<file path="src/rtl/pdm_pkg.sv">
// pdm_pkg: shared constants and arithmetic for the PCM-to-PDM modulator.
// Widths derive from the PCM width; sat_add clamps instead of wrapping.
package pdm_pkg;

  localparam int PCM_W = 16;
  localparam int RATE  = 10;

  function automatic int acc_w(input int n);
    return n + 4;
  endfunction

  function automatic int fs_of(input int n);
    return 1 << (n - 1);
  endfunction

  function automatic int lim_of(input int n);
    return 1 << (n + 2);
  endfunction

  localparam int FS      = fs_of(PCM_W);
  localparam int ACC_W   = acc_w(PCM_W);
  localparam int SAT_MAX = lim_of(PCM_W);
  localparam int SAT_MIN = -SAT_MAX;

  // a + b, clamped to +/-lim
  function automatic int sat_add(
    input int a,
    input int b,
    input int lim
  );
    int s;
    s = a + b;
    if (s > lim) begin
      return lim;
    end
    if (s < -lim) begin
      return -lim;
    end
    return s;
  endfunction

endpackage

</file>
<file path="src/rtl/pdm_mod_sdm_loop.sv">
// sdm_loop: sigma-delta loop arithmetic and the registered PDM bit.
// PDM_MOD_ORDER2_EN selects the second-order loop; default is first order.
import pdm_pkg::*;

module sdm_loop #(
  parameter int N = PCM_W
) (
  input  logic                clk,
  input  logic                rst,
  input  logic                we,
  input  logic signed [N-1:0] cur,
  output logic                pdm_out
);

  localparam int AW  = acc_w(N);
  localparam int FSV = fs_of(N);
  localparam int LIM = lim_of(N);

  logic signed [AW-1:0] acc1;
  int fb;
  int a1_next;

`ifdef PDM_MOD_ORDER2_EN
  logic signed [AW-1:0] acc2;
  int a2_next;

  // next loop state, second order
  always_comb begin
    fb      = pdm_out ? FSV : -FSV;
    a1_next = sat_add(int'(acc1), int'(cur) - fb, LIM);
    a2_next = sat_add(int'(acc2), a1_next - fb, LIM);
  end

  // advance both integrators once per bit strobe
  always_ff @(posedge clk) begin
    if (rst) begin
      acc1    <= '0;
      acc2    <= '0;
      pdm_out <= 1'b0;
    end else if (we) begin
      acc1    <= AW'(a1_next);
      acc2    <= AW'(a2_next);
      pdm_out <= (a2_next >= 0);
    end
  end
`else
  // next loop state, first order
  always_comb begin
    fb      = pdm_out ? FSV : -FSV;
    a1_next = sat_add(int'(acc1), int'(cur) - fb, LIM);
  end

  // advance the integrator once per bit strobe
  always_ff @(posedge clk) begin
    if (rst) begin
      acc1    <= '0;
      pdm_out <= 1'b0;
    end else if (we) begin
      acc1    <= AW'(a1_next);
      pdm_out <= (a1_next >= 0);
    end
  end
`endif

endmodule

</file>
<file path="src/rtl/pdm_mod.sv">
// pdm_mod: PCM-to-PDM modulator top; handshake, hold register, framing.
// Loop order selected by PDM_MOD_ORDER2_EN (see sdm_loop).
import pdm_pkg::*;

module pdm_mod #(
  parameter int N = PCM_W,
  parameter int R = RATE
) (
  input  logic         clk,
  input  logic         rst,
  input  logic         we,
  input  logic [N-1:0] in_data,
  input  logic         in_valid,
  output logic         in_ready,
  output logic         pdm_out,
  output logic         underrun
);

  localparam logic [3:0] LAST = 4'(R - 1);

  logic [N-1:0]        hold;
  logic                full;
  logic signed [N-1:0] cur;
  logic [3:0]          cnt;
  logic                boundary;
  logic                accept;

  assign in_ready = !full;
  assign accept   = in_valid && !full;
  assign boundary = we && (cnt == LAST);

  // handshake and holding register; live regardless of we
  always_ff @(posedge clk) begin
    if (rst) begin
      hold <= '0;
      full <= 1'b0;
    end else if (accept) begin
      hold <= in_data;
      full <= 1'b1;
    end else if (boundary) begin
      full <= 1'b0;
    end
  end

  // frame counter, sample handover and underrun pulse
  always_ff @(posedge clk) begin
    if (rst) begin
      cnt      <= '0;
      cur      <= '0;
      underrun <= 1'b0;
    end else begin
      underrun <= 1'b0;
      if (we) begin
        cnt <= (cnt == LAST) ? 4'd0 : cnt + 4'd1;
      end
      if (boundary) begin
        if (full) begin
          cur <= hold;
        end else begin
          underrun <= 1'b1;
        end
      end
    end
  end

  sdm_loop #(
    .N (N)
  ) u_loop (
    .clk     (clk),
    .rst     (rst),
    .we      (we),
    .cur     (cur),
    .pdm_out (pdm_out)
  );

endmodule

</file>
<file path="config.mk">
export PLATFORM = ihp-sg13g2
export DESIGN_NAME = pdm_mod
export DESIGN_NICKNAME = d
export VERILOG_FILES = /design/src/rtl/pdm_pkg.sv /design/src/rtl/pdm_mod_sdm_loop.sv /design/src/rtl/pdm_mod.sv
export SDC_FILE = /design/constraint.sdc
export NUM_CORES = 1
export LEC_CHECK = 0
export BUFFER_PORTS_ARGS = -buffer_cell sg13g2_buf_2
export CORE_MARGIN = 24
export CORE_UTILIZATION = 55
export DETAILED_ROUTE_END_ITERATION = 8
export GPL_TIMING_DRIVEN = 1
export PLACE_DENSITY = 0.74
export REMOVE_ABC_BUFFERS = 1
export SLEW_MARGIN = 20
export SYNTH_ARGS = -nofsm -noshare
export SYNTH_HDL_FRONTEND = slang
export SYNTH_HIERARCHICAL = 1
export SYNTH_SLANG_ARGS = --single-unit
</file>
<file path="constraint.sdc">
create_clock -name clk -period 2.7 [get_ports clk]
set_clock_uncertainty 0.1 [all_clocks]
set_input_delay 0 -clock clk [delete_from_list [all_inputs] [get_ports clk]]
set_output_delay 0 -clock clk [all_outputs]
set_load 0.005 [all_outputs]
</file>
==> results of run 1 <==
[where the power goes]
group | total (uW) | switching (uW) | internal (uW)
clock | 720 | 269 | 451
sequential | 1260 | 25.4 | 1230
combinational | 318 | 175 | 142
total | 2290 | 469 | 1820
[metrics by stage]
stage / setup slack [ns] / utilization, % / area, um2 / setup TNS (ns) / instances
5_1_grt: -0.007092 / 66.28 / 9395 / -0.007092 / 703
3_5_place_dp: 0.07463 / 59.79 / 8475 / 0 / 647
4_1_cts: 0.04989 / 65.86 / 9335 / 0 / 696
6_report: 0.1563 / 66.28 / 9395 / 0 / 703
3_3_place_gp: 0.1783 / 59.79 / 8475 / 0 / 647
2_1_floorplan: 0.3160 / - / 7996 / 0 / 587
[critical path: stages, from the launching register on]
cell and delay (ns):
dfrbpq_1 0.24, a22oi_1 0.12, o21ai_1 0.20, a21oi_1 0.11
a21o_1 0.20, o21ai_1 0.24, nor3_1 0.08, a221oi_1 0.21
nand4_1 0.18, or4_1 0.19, o21ai_1 0.10, buf_2 0.13
nand2_2 0.06, buf_1 0.14, o21ai_1 0.11
[per-layer routing]
| metal | wire (um) | global-route usage, % | vias up | part of all wire, % |
|---|---|---|---|---|
| Metal1 | - | - | 2174 | - |
| Metal5 | 4 | 0 | - | 0.027 |
| Metal3 | 6152 | 10.92 | 143 | 41 |
| Metal2 | 7887 | 18.89 | 1839 | 53 |
| Metal4 | 814 | 0.1727 | 2 | 5.5 |
[synthesized netlist by cell type, drive strengths merged, types with 6 or more instances]
master | number | area, um2
nand2 | 72 | 529.8
dfrbpq | 59 | 2890
a21oi | 48 | 451.8
o21ai | 47 | 426.4
nor2 | 46 | 341.1
buf | 38 | 497.1
nor2b | 38 | 344.7
xnor2 | 30 | 435.5
inv | 25 | 136.1
mux2 | 21 | 393.7
nor3 | 18 | 170.6
a21o | 17 | 217.7
xor2 | 17 | 246.8
nand3 | 16 | 145.2
nand2b | 15 | 141.5
a22oi | 10 | 108.5
a221oi | 9 | 130.6
or2 | 9 | 81.65
and2 | 8 | 72.58
nand4 | 6 | 65.32
[cells by family after synthesis]
logic type | after synthesis
AOI/OAI and AO/OA | 131
xor gates and xnor gates | 47
buffers and inverters | 63
DFF | 59
muxes | 21
other | 2
and+or+nand+nor | 245
[worst min-delay path by stage]
stage,cells past startpoint,slack (ns),from,endpoint
4_1_cts,4,0.1,in_data[4],hold[4]
5_1_grt,4,0.09,in_data[5],hold[5]
6_report,4,0.11,in_data[2],hold[2]
3_5_place_dp,3,0.08,in_data[9],hold[9]
3_3_place_gp,3,0.07,in_data[6],hold[6]
2_1_floorplan,1,-0.05,rst,cnt[1]
[state kept, by name, summed over array words and instances, names as in the netlist]
signal and cells:
cur 16, hold 16, cnt 4, u_loop/pdm_out 1, full 1, underrun 1
u_loop/acc1 20
[cells in the final DEF, fill, tap and decap left out, types with 3 or more instances in the layout]
cell | synthesis | layout
nand2_1 | 70 | 70
and2_1 | 8 | 8
nand3_1 | 16 | 16
nor2_1 | 44 | 44
buf_8 | 9 | 16
nand4_1 | 6 | 6
a21oi_2 | 3 | 3
or2_1 | 9 | 9
inv_1 | 25 | 30
buf_2 | 8 | 27
nand3b_1 | 4 | 4
dfrbpq_1 | 59 | 57
buf_1 | 17 | 40
o21ai_1 | 47 | 47
a21o_1 | 16 | 16
xor2_1 | 17 | 17
nor2b_1 | 38 | 38
dlygate4sd3_1 | 0 | 27
a221oi_1 | 9 | 9
tiehi | 2 | 59
nand2b_1 | 14 | 14
a22oi_1 | 10 | 10
mux2_1 | 14 | 14
or3_1 | 4 | 4
a21oi_1 | 45 | 45
nor3_1 | 17 | 17
xnor2_1 | 30 | 30
mux2_2 | 7 | 7
[repair_timing]
item                                    4_1_cts  5_1_grt
resized for setup                             0        3
hold buffers                                 27        0
endpoints found under the setup margin        0       18
setup buffers                                 0        7
hold endpoints to repair                     33        0
[cell type report]
class	count	area, um2
multi-input cells	444	4541
flip-flops and latches	59	2894
inverters	25	136.1
repair buffers	94	976.1
clock buffers	17	391.9
clock inverters	5	27.22
tie cells	59	428.2
fillers	709	4779
==> flow_summary.yaml, run 1 <==
status:
  status: "complete, but fails checks"
  violations: "max-fanout violations"
run:
  maxCapViolations: 0
critical_path:
  worstPathMaxFanout: 7
  critical_path.startpoint_type: "flip-flop"
  rr_startpoint: "u_loop/acc1[1]"
  ff2ff_path_depth: 14
  worstPathRequired_ns: 2.80
  end_kind: "flip-flop"
  r2r_end: "u_loop/acc1[15]"
  critical_path.startpoint: "u_loop/acc1[1]"
  worst_ep_arrival_time_ns: 2.64
  critPathKind: "flip-flop to flip-flop"
  endpoint: "u_loop/acc1[15]"
  rrSetupSlack_ns: 0.16
final_layout:
  diodes: 0
  syn2layout_area_growth_pct: 16.28
  nets: 720
  layout-drive-gt1-share_pct: 9.246
routing:
  ant_nets: 0
  vias_per_cell: 5.915
  vias: 4158
  wl_per_cell_um: 21.14
  drc: 0
  dr.pass1.iters: 5
  drt_iter0_markers: 276
  wirelength_mm: 14.86
power:
  vdd_ir_drop_max_mv: 3.881
  finalPower_uw: 2294
  powerDensity_mw_per_mm2: 244.1
  leakage_uw: 0.3525
clock_network:
  cts_sinks: 59
  cts_tree: "built"
  htree_levels: 4
  numCtsBuffers: 17
  clk_latency_ns: 0.33
  cts.clk_slew.worst_paths_ns: 0.03
  ctsLongestPathBuffers: 2
  clockRootBuffer: "buf_4"
global_route:
  first_global_vias: 4134
  grt_pass1_wl_mm: 24.44
  grt.total_usage_pct: 7.269
  grt_max_degree: 17
  antenna_found_initial: 0
  grt.overflow.total: 0
yosys:
  synthMuxAreaShare_pct: 4.873
  synth-simple-area-share_pct: 26.37
  synth_compound_area_share_pct: 16.52
  syn_inst: 568
  synth_comb_area_leader: "simple AND/OR/NAND/NOR gates"
  yosys_warnings: 4
  netlist_area_mm2: 0.008080
  yosysUniqueCellTypes: 39
  ys_ff_latch: 59
  avgSynthCellArea_um2: 14.22
  synthXorXnorAreaFrac_pct: 8.444
  synth_ff_type: "dfrbpq_1"
  seq_area_frac_synth_pct: 35.78
die:
  taps: 0
  start_util_pct: 57.00
  rows: 31
  io_pins: 23
  dieWidth_um: 169.2
  core-area_mm2: 0.01417
  chipHeight_um: 169.2
  dieArea_mm2: 0.02863
hold_path:
  hp-class: "primary input to flip-flop"
sta:
  fin_crit_ns: 2.544
  worst_pin_slew_ns: 0.4848
  hold_viol: 0
  relSlewSlack_pct: 80.66
  final-setup-viol-count: 0
  fin_crit_sh_pct: 94.21
  slew_viol_final: 0
  max_freq_mhz: 393.1
  fanout_violations: 1
  holdWs_ns: 0.1107
placed_design:
  dp_hpwl_mm: 11.22
  gp_congestion: 0.4662
  port-buffer-count: 22
Note: power is estimated with default switching activity, not from simulation.
==> run 2, diff against run 1 <==
Clock period 2.7 ns to 2.55 ns, I/O delays scaled along.
==> run 2 against run 1 <==
Compared with the run above: cell area up 1.4%; the flow still finishes with violations (max-fanout violations); largest power group unchanged; fmax is 2.4% higher; wire length increased by 2.1%; power grew 5.9%.
==> flow_summary.yaml, run 2 (synthesis gave the netlist of run 1 again) <==
die:
  chipHeight_um: 169.2
  io_pins: 23
  dieWidth_um: 169.2
  start_util_pct: 57.00
  taps: 0
  rows: 31
  core-area_mm2: 0.01417
  dieArea_mm2: 0.02863
routing:
  vias_per_cell: 5.799
  drt_iter0_markers: 279
  dr.pass1.iters: 5
  wl_per_cell_um: 21.13
  ant_nets: 0
  wirelength_mm: 15.17
  vias: 4164
  drc: 0
sta:
  setup_tns_ns: 0
  fin_crit_sh_pct: 97.46
  hold_viol: 0
  fanout_violations: 1
  max_freq_mhz: 402.4
  fin_crit_ns: 2.485
  slew_viol_final: 0
  relSlewSlack_pct: 84.96
  final-setup-viol-count: 0
  worst_pin_slew_ns: 0.3771
final_layout:
  final_common_cell: "nand2_1"
  nets: 735
  regMostFlops: "u_loop/acc1"
  final_cell_mix: "nand2_1 (70), tiehi (59), dfrbpq_1 (53), buf_1 (53), o21ai_1 (47)"
  largest_register_ff_count: 20
  nFillCells: 731
  diodes: 0
  largest_registers: "u_loop/acc1: 20 flops, cur: 16 flops, hold: 16 flops"
  syn2layout_area_growth_pct: 17.90
  layout-drive-gt1-share_pct: 10.58
status:
  status: "complete, but fails checks"
  violations: "max-fanout violations"
critical_path:
  end_kind: "flip-flop"
  cp_top_family: "compound AO/OA/AOI/OAI gates"
  path_cells: "a22oi_1 -> o21ai_1 -> a221oi_1 -> buf_2 -> a21o_1 -> a221oi_1 -> a21o_1 -> buf_1 -> a22oi_1 -> xnor2_1 -> xnor2_1 -> o21ai_1 -> buf_2 -> buf_2 -> nand4_1 -> nand3_1"
  critPathKind: "flip-flop to flip-flop"
  critPathSlowestCell: "a221oi_1"
  worst_ep_arrival_time_ns: 2.59
  worstPathMaxFanout: 5
  critical_path.startpoint_type: "flip-flop"
  crit_top_cell: "buf_2"
  path_buf_inv: 4
  slowest_delay_ns: 0.30
  worstPathRequired_ns: 2.66
global_route:
  first_global_vias: 4161
  grt.overflow.total: 0
  grt.total_usage_pct: 7.286
  grt_max_degree: 17
  antenna_found_initial: 0
  grt_pass1_wl_mm: 24.63
clock_network:
  htree_levels: 4
  ctsLongestPathBuffers: 2
  clk_latency_ns: 0.33
  cts.clk_slew.worst_paths_ns: 0.03
  numCtsBuffers: 17
  cts_tree: "built"
  clockRootBuffer: "buf_4"
  cts_sinks: 59
placed_design:
  port-buffer-count: 22
  gp_congestion: 0.4741
  dp_hpwl_mm: 11.26
power:
  vdd_ir_drop_max_mv: 5.480
  clockPowerShare_pct: 30.9
  leakage_uw: 0.3394
  power.switching_uw: 490.4
  p_int_uw: 1938
  p_comb_share_pct: 14.4
  powerDensity_mw_per_mm2: 255.0
  finalPower_uw: 2429
  p_seq_share_pct: 54.7
  switching_share_pct: 20.19
run:
  maxCapViolations: 0
hold_path:
  hp-class: "primary input to flip-flop"
## run 2: worst register-to-register path, delay by kind of cell, from the launching register on
kind / cells / stage delay [ns]
AND/OR/NAND/NOR: 2 / 0.18
AO/OA/AOI/OAI: 8 / 1.20
XOR/XNOR: 2 / 0.26
buffers and inverters: 4 / 0.43
flip-flops: 1 / 0.21
## run 2: routing by layer
layer / part of all wire (%) / routed length (um) / GRT usage [%] / vias to the layer above
Metal1: - / - / - / 2202
Metal5: 0.12 / 18 / 0 / -
Metal4: 4.2 / 632 / 0.1727 / 3
Metal3: 40 / 6001 / 10.85 / 111
Metal2: 56 / 8518 / 19.06 / 1848
## run 2: repair_timing
action                     4_1_cts  5_1_grt
pin swaps                        1       16
setup endpoints to repair        2       18
gates resized for setup          0       15
hold buffers                    24        0
hold endpoints to repair        31        0
setup buffers                    1       19
## run 2: through the flow
| stage | utilization (%) | setup slack [ns] | hold slack [ns] | area (um2) | std cells |
|---|---|---|---|---|---|
| final | 67.20 | 0.06479 | 0.1202 | 9526 | 718 |
| after floorplan | - | 0.1660 | -0.04728 | 7996 | 587 |
| after detailed placement | 60.02 | 0.01788 | 0.07530 | 8508 | 652 |
| after global routing | 67.20 | -0.05696 | 0.1026 | 9526 | 718 |
| after global placement | 60.02 | 0.08748 | 0.07113 | 8508 | 652 |
| after CTS | 65.80 | 0.01356 | 0.1032 | 9326 | 699 |
## run 2: worst paths after layout
path	start	to	slack, ns	cells past startpoint
setup / recovery	u_loop/acc1[1]	u_loop/acc1[10]	0.06	16
hold / removal	in_data[4]	hold[4]	0.12	4
setup reg to reg	u_loop/acc1[1]	u_loop/acc1[10]	0.06	16
hold reg to reg	hold[4]	hold[4]	0.19	2
## run 2: area by class of cell
| cell class | instances | area (um2) | share of cell area, % |
|---|---|---|---|
| tie cells | 59 | 428.2 | 4.495 |
| repair buffers | 109 | 1092 | 11.47 |
| clock buffers | 17 | 391.9 | 4.114 |
| clock inverters | 5 | 27.22 | 0.2857 |
| multi-input cells | 444 | 4549 | 47.75 |
| inverters | 25 | 136.1 | 1.429 |
| flip-flops and latches | 59 | 2901 | 30.46 |
## run 2: power groups by stage
stage               Sequential [uW]  Combinational [uW]  Clock (uW)
finish                         1330                 349         751
global route                   1330                 385         812
CTS                            1330                 311         769
detailed placement             1340                 288           0
global placement               1340                 280           0
floorplan                      1330                 198           0
==> run 3, diff against run 2 <==
Settings changed: GPL_TIMING_DRIVEN 1 to 0, SKIP_LAST_GASP set to 1.
Clock period 2.55 ns to 2.85 ns, I/O delays scaled along.
==> run 3 against run 2 <==
Compared with the run above: the flow still finishes with violations (max-fanout violations); via count down 0.70%; power is 11% lower; register-to-register slack improved by 0.17 ns; highest routed layer unchanged.
==> flow_summary.yaml, run 3 (synthesis gave the netlist of run 1 again) <==
status:
  status: "complete, but fails checks"
  violations: "max-fanout violations"
final_layout:
  regMostFlops: "u_loop/acc1"
  largest_registers: "u_loop/acc1: 20 flops, cur: 16 flops, hold: 16 flops"
  layout-drive-gt1-share_pct: 8.652
  diodes: 0
  syn2layout_area_growth_pct: 15.81
  final_cells: 705
  final_common_cell: "nand2_1"
  nets: 722
  final_cell_mix: "nand2_1 (70), dfrbpq_1 (59), tiehi (59)"
  largest_register_ff_count: 20
hold_path:
  whs_path_depth: 4
  hp-class: "primary input to flip-flop"
  min_to: "hold[3]"
  min_from: "in_data[3]"
critical_path:
  rrSetupSlack_ns: 0.24
  worstPathMaxFanout: 8
  rr_startpoint: "cur[10]"
  r2r_end: "u_loop/acc1[7]"
  critPathKind: "flip-flop to flip-flop"
  worst_ep_arrival_time_ns: 2.72
  critical_path.startpoint_type: "flip-flop"
  worstPathRequired_ns: 2.96
  ff2ff_path_depth: 15
  end_kind: "flip-flop"
global_route:
  grt.overflow.total: 0
  grt_pass1_wl_mm: 24.52
  antenna_found_initial: 0
  grt_max_degree: 17
  first_global_vias: 4096
  grt.total_usage_pct: 7.241
clock_network:
  ctsLongestPathBuffers: 2
  numCtsBuffers: 17
  cts_tree: "built"
  htree_levels: 4
  cts.clk_slew.worst_paths_ns: 0.03
  clockRootBuffer: "buf_4"
  cts_sinks: 59
  clk_latency_ns: 0.33
die:
  taps: 0
  core-area_mm2: 0.01417
  io_pins: 23
  dieArea_mm2: 0.02863
  chipHeight_um: 169.2
  rows: 31
  dieWidth_um: 169.2
  start_util_pct: 57.00
routing:
  vias_per_cell: 5.865
  wl_metal2_mm: 8.204
  routed.top_layer: "Metal5"
  dr.pass1.iters: 4
  drt_iter0_markers: 226
  wl_per_cell_um: 21.14
  routed-wl-metal4_um: 491
  wirelength_mm: 14.90
  vias: 4135
  wl_metal3_mm: 6.196
  drc: 0
  ant_nets: 0
sta:
  fin_crit_sh_pct: 91.60
  max_freq_mhz: 383.1
  relSlewSlack_pct: 86.20
  final-setup-viol-count: 0
  rsz0062_at_grt: "no"
  fin_crit_ns: 2.610
  setup_tns_ns: 0
  slew_viol_final: 0
  fanout_violations: 1
  hold_viol: 0
  worst_pin_slew_ns: 0.3461
placed_design:
  dp.cells: 643
  dp_hpwl_mm: 11.31
  port-buffer-count: 22
  gp_congestion: 0.4621
power:
  vdd_ir_drop_max_mv: 3.654
  leakage_uw: 0.3462
  powerDensity_mw_per_mm2: 230.8
run:
  maxCapViolations: 0
==> run 3: worst max-delay path, stage by stage (launching register included) <==
cell and delay [ns]:
dfrbpq_1 0.20, buf_1 0.16, o21ai_1 0.23, or3_1 0.15
a221oi_1 0.09, a221oi_1 0.22, o21ai_1 0.09, a21o_1 0.14
o21ai_1 0.21, xnor2_1 0.19, nand3_1 0.10, o21ai_1 0.16
buf_1 0.14, buf_1 0.12, nand3_1 0.11, nand2_1 0.05
==> run 3: where the power goes <==
| group | switching (uW) | total (uW) | internal, uW |
|---|---|---|---|
| Clock | 249 | 677 | 427 |
| Sequential | 22.2 | 1190 | 1170 |
| Combinational | 166 | 295 | 129 |
| Total | 437 | 2160 | 1720 |
==> run 3: how the worst max path moves through the flow <==
stage                        start         endpoint  slack, ns  cells after the start
global placement            cur[6]  u_loop/acc1[17]      -0.07                     12
finish                     cur[10]   u_loop/acc1[7]       0.24                     15
detailed placement         cur[13]  u_loop/acc1[11]      -0.14                     14
global route               cur[10]   u_loop/acc1[6]      0.008                     16
floorplan           u_loop/acc1[6]   u_loop/acc1[4]       0.47                     12
CTS                        cur[13]   u_loop/acc1[4]       0.06                     14
==> run 3: what timing repair did <==
action                                 in CTS  in global routing
endpoints found under the hold margin      22                  0
gates resized for setup                     0                  1
hold buffers                               22                  0
pin swaps                                   1                  8
setup buffers                               2                 16
setup endpoints to repair                  16                 18
==> run 3: final cells by class <==
| cell class | count | area [um2] |
|---|---|---|
| clock inverters | 5 | 27.22 |
| tie cells | 59 | 428.2 |
| repair buffers | 96 | 941.7 |
| multi-input cells | 444 | 4541 |
| inverters | 25 | 136.1 |
| fillers | 745 | 4817 |
| clock buffers | 17 | 391.9 |
| flip-flops and latches | 59 | 2890 |
==> run 3: metrics by stage <==
stage / hold WS [ns] / setup slack (ns) / total power (uW) / instance area [um2] / utilization, %
floorplan: -0.04728 / 0.4660 / 1371 / 7996 / -
global placement: 0.07066 / -0.06741 / 1434 / 8196 / 57.82
detailed placement: 0.07475 / -0.1357 / 1453 / 8442 / 59.56
CTS: 0.09764 / 0.06367 / 2161 / 9235 / 65.16
global route: 0.09265 / 0.007806 / 2249 / 9357 / 66.01
finish: 0.1176 / 0.2395 / 2159 / 9357 / 66.01
==> run 3: layer usage <==
layer	vias to the layer above	global-route usage, %
Metal3	119	11.15
Metal1	2172	-
Metal5	-	0
Metal2	1842	18.59
Metal4	2	0.04711
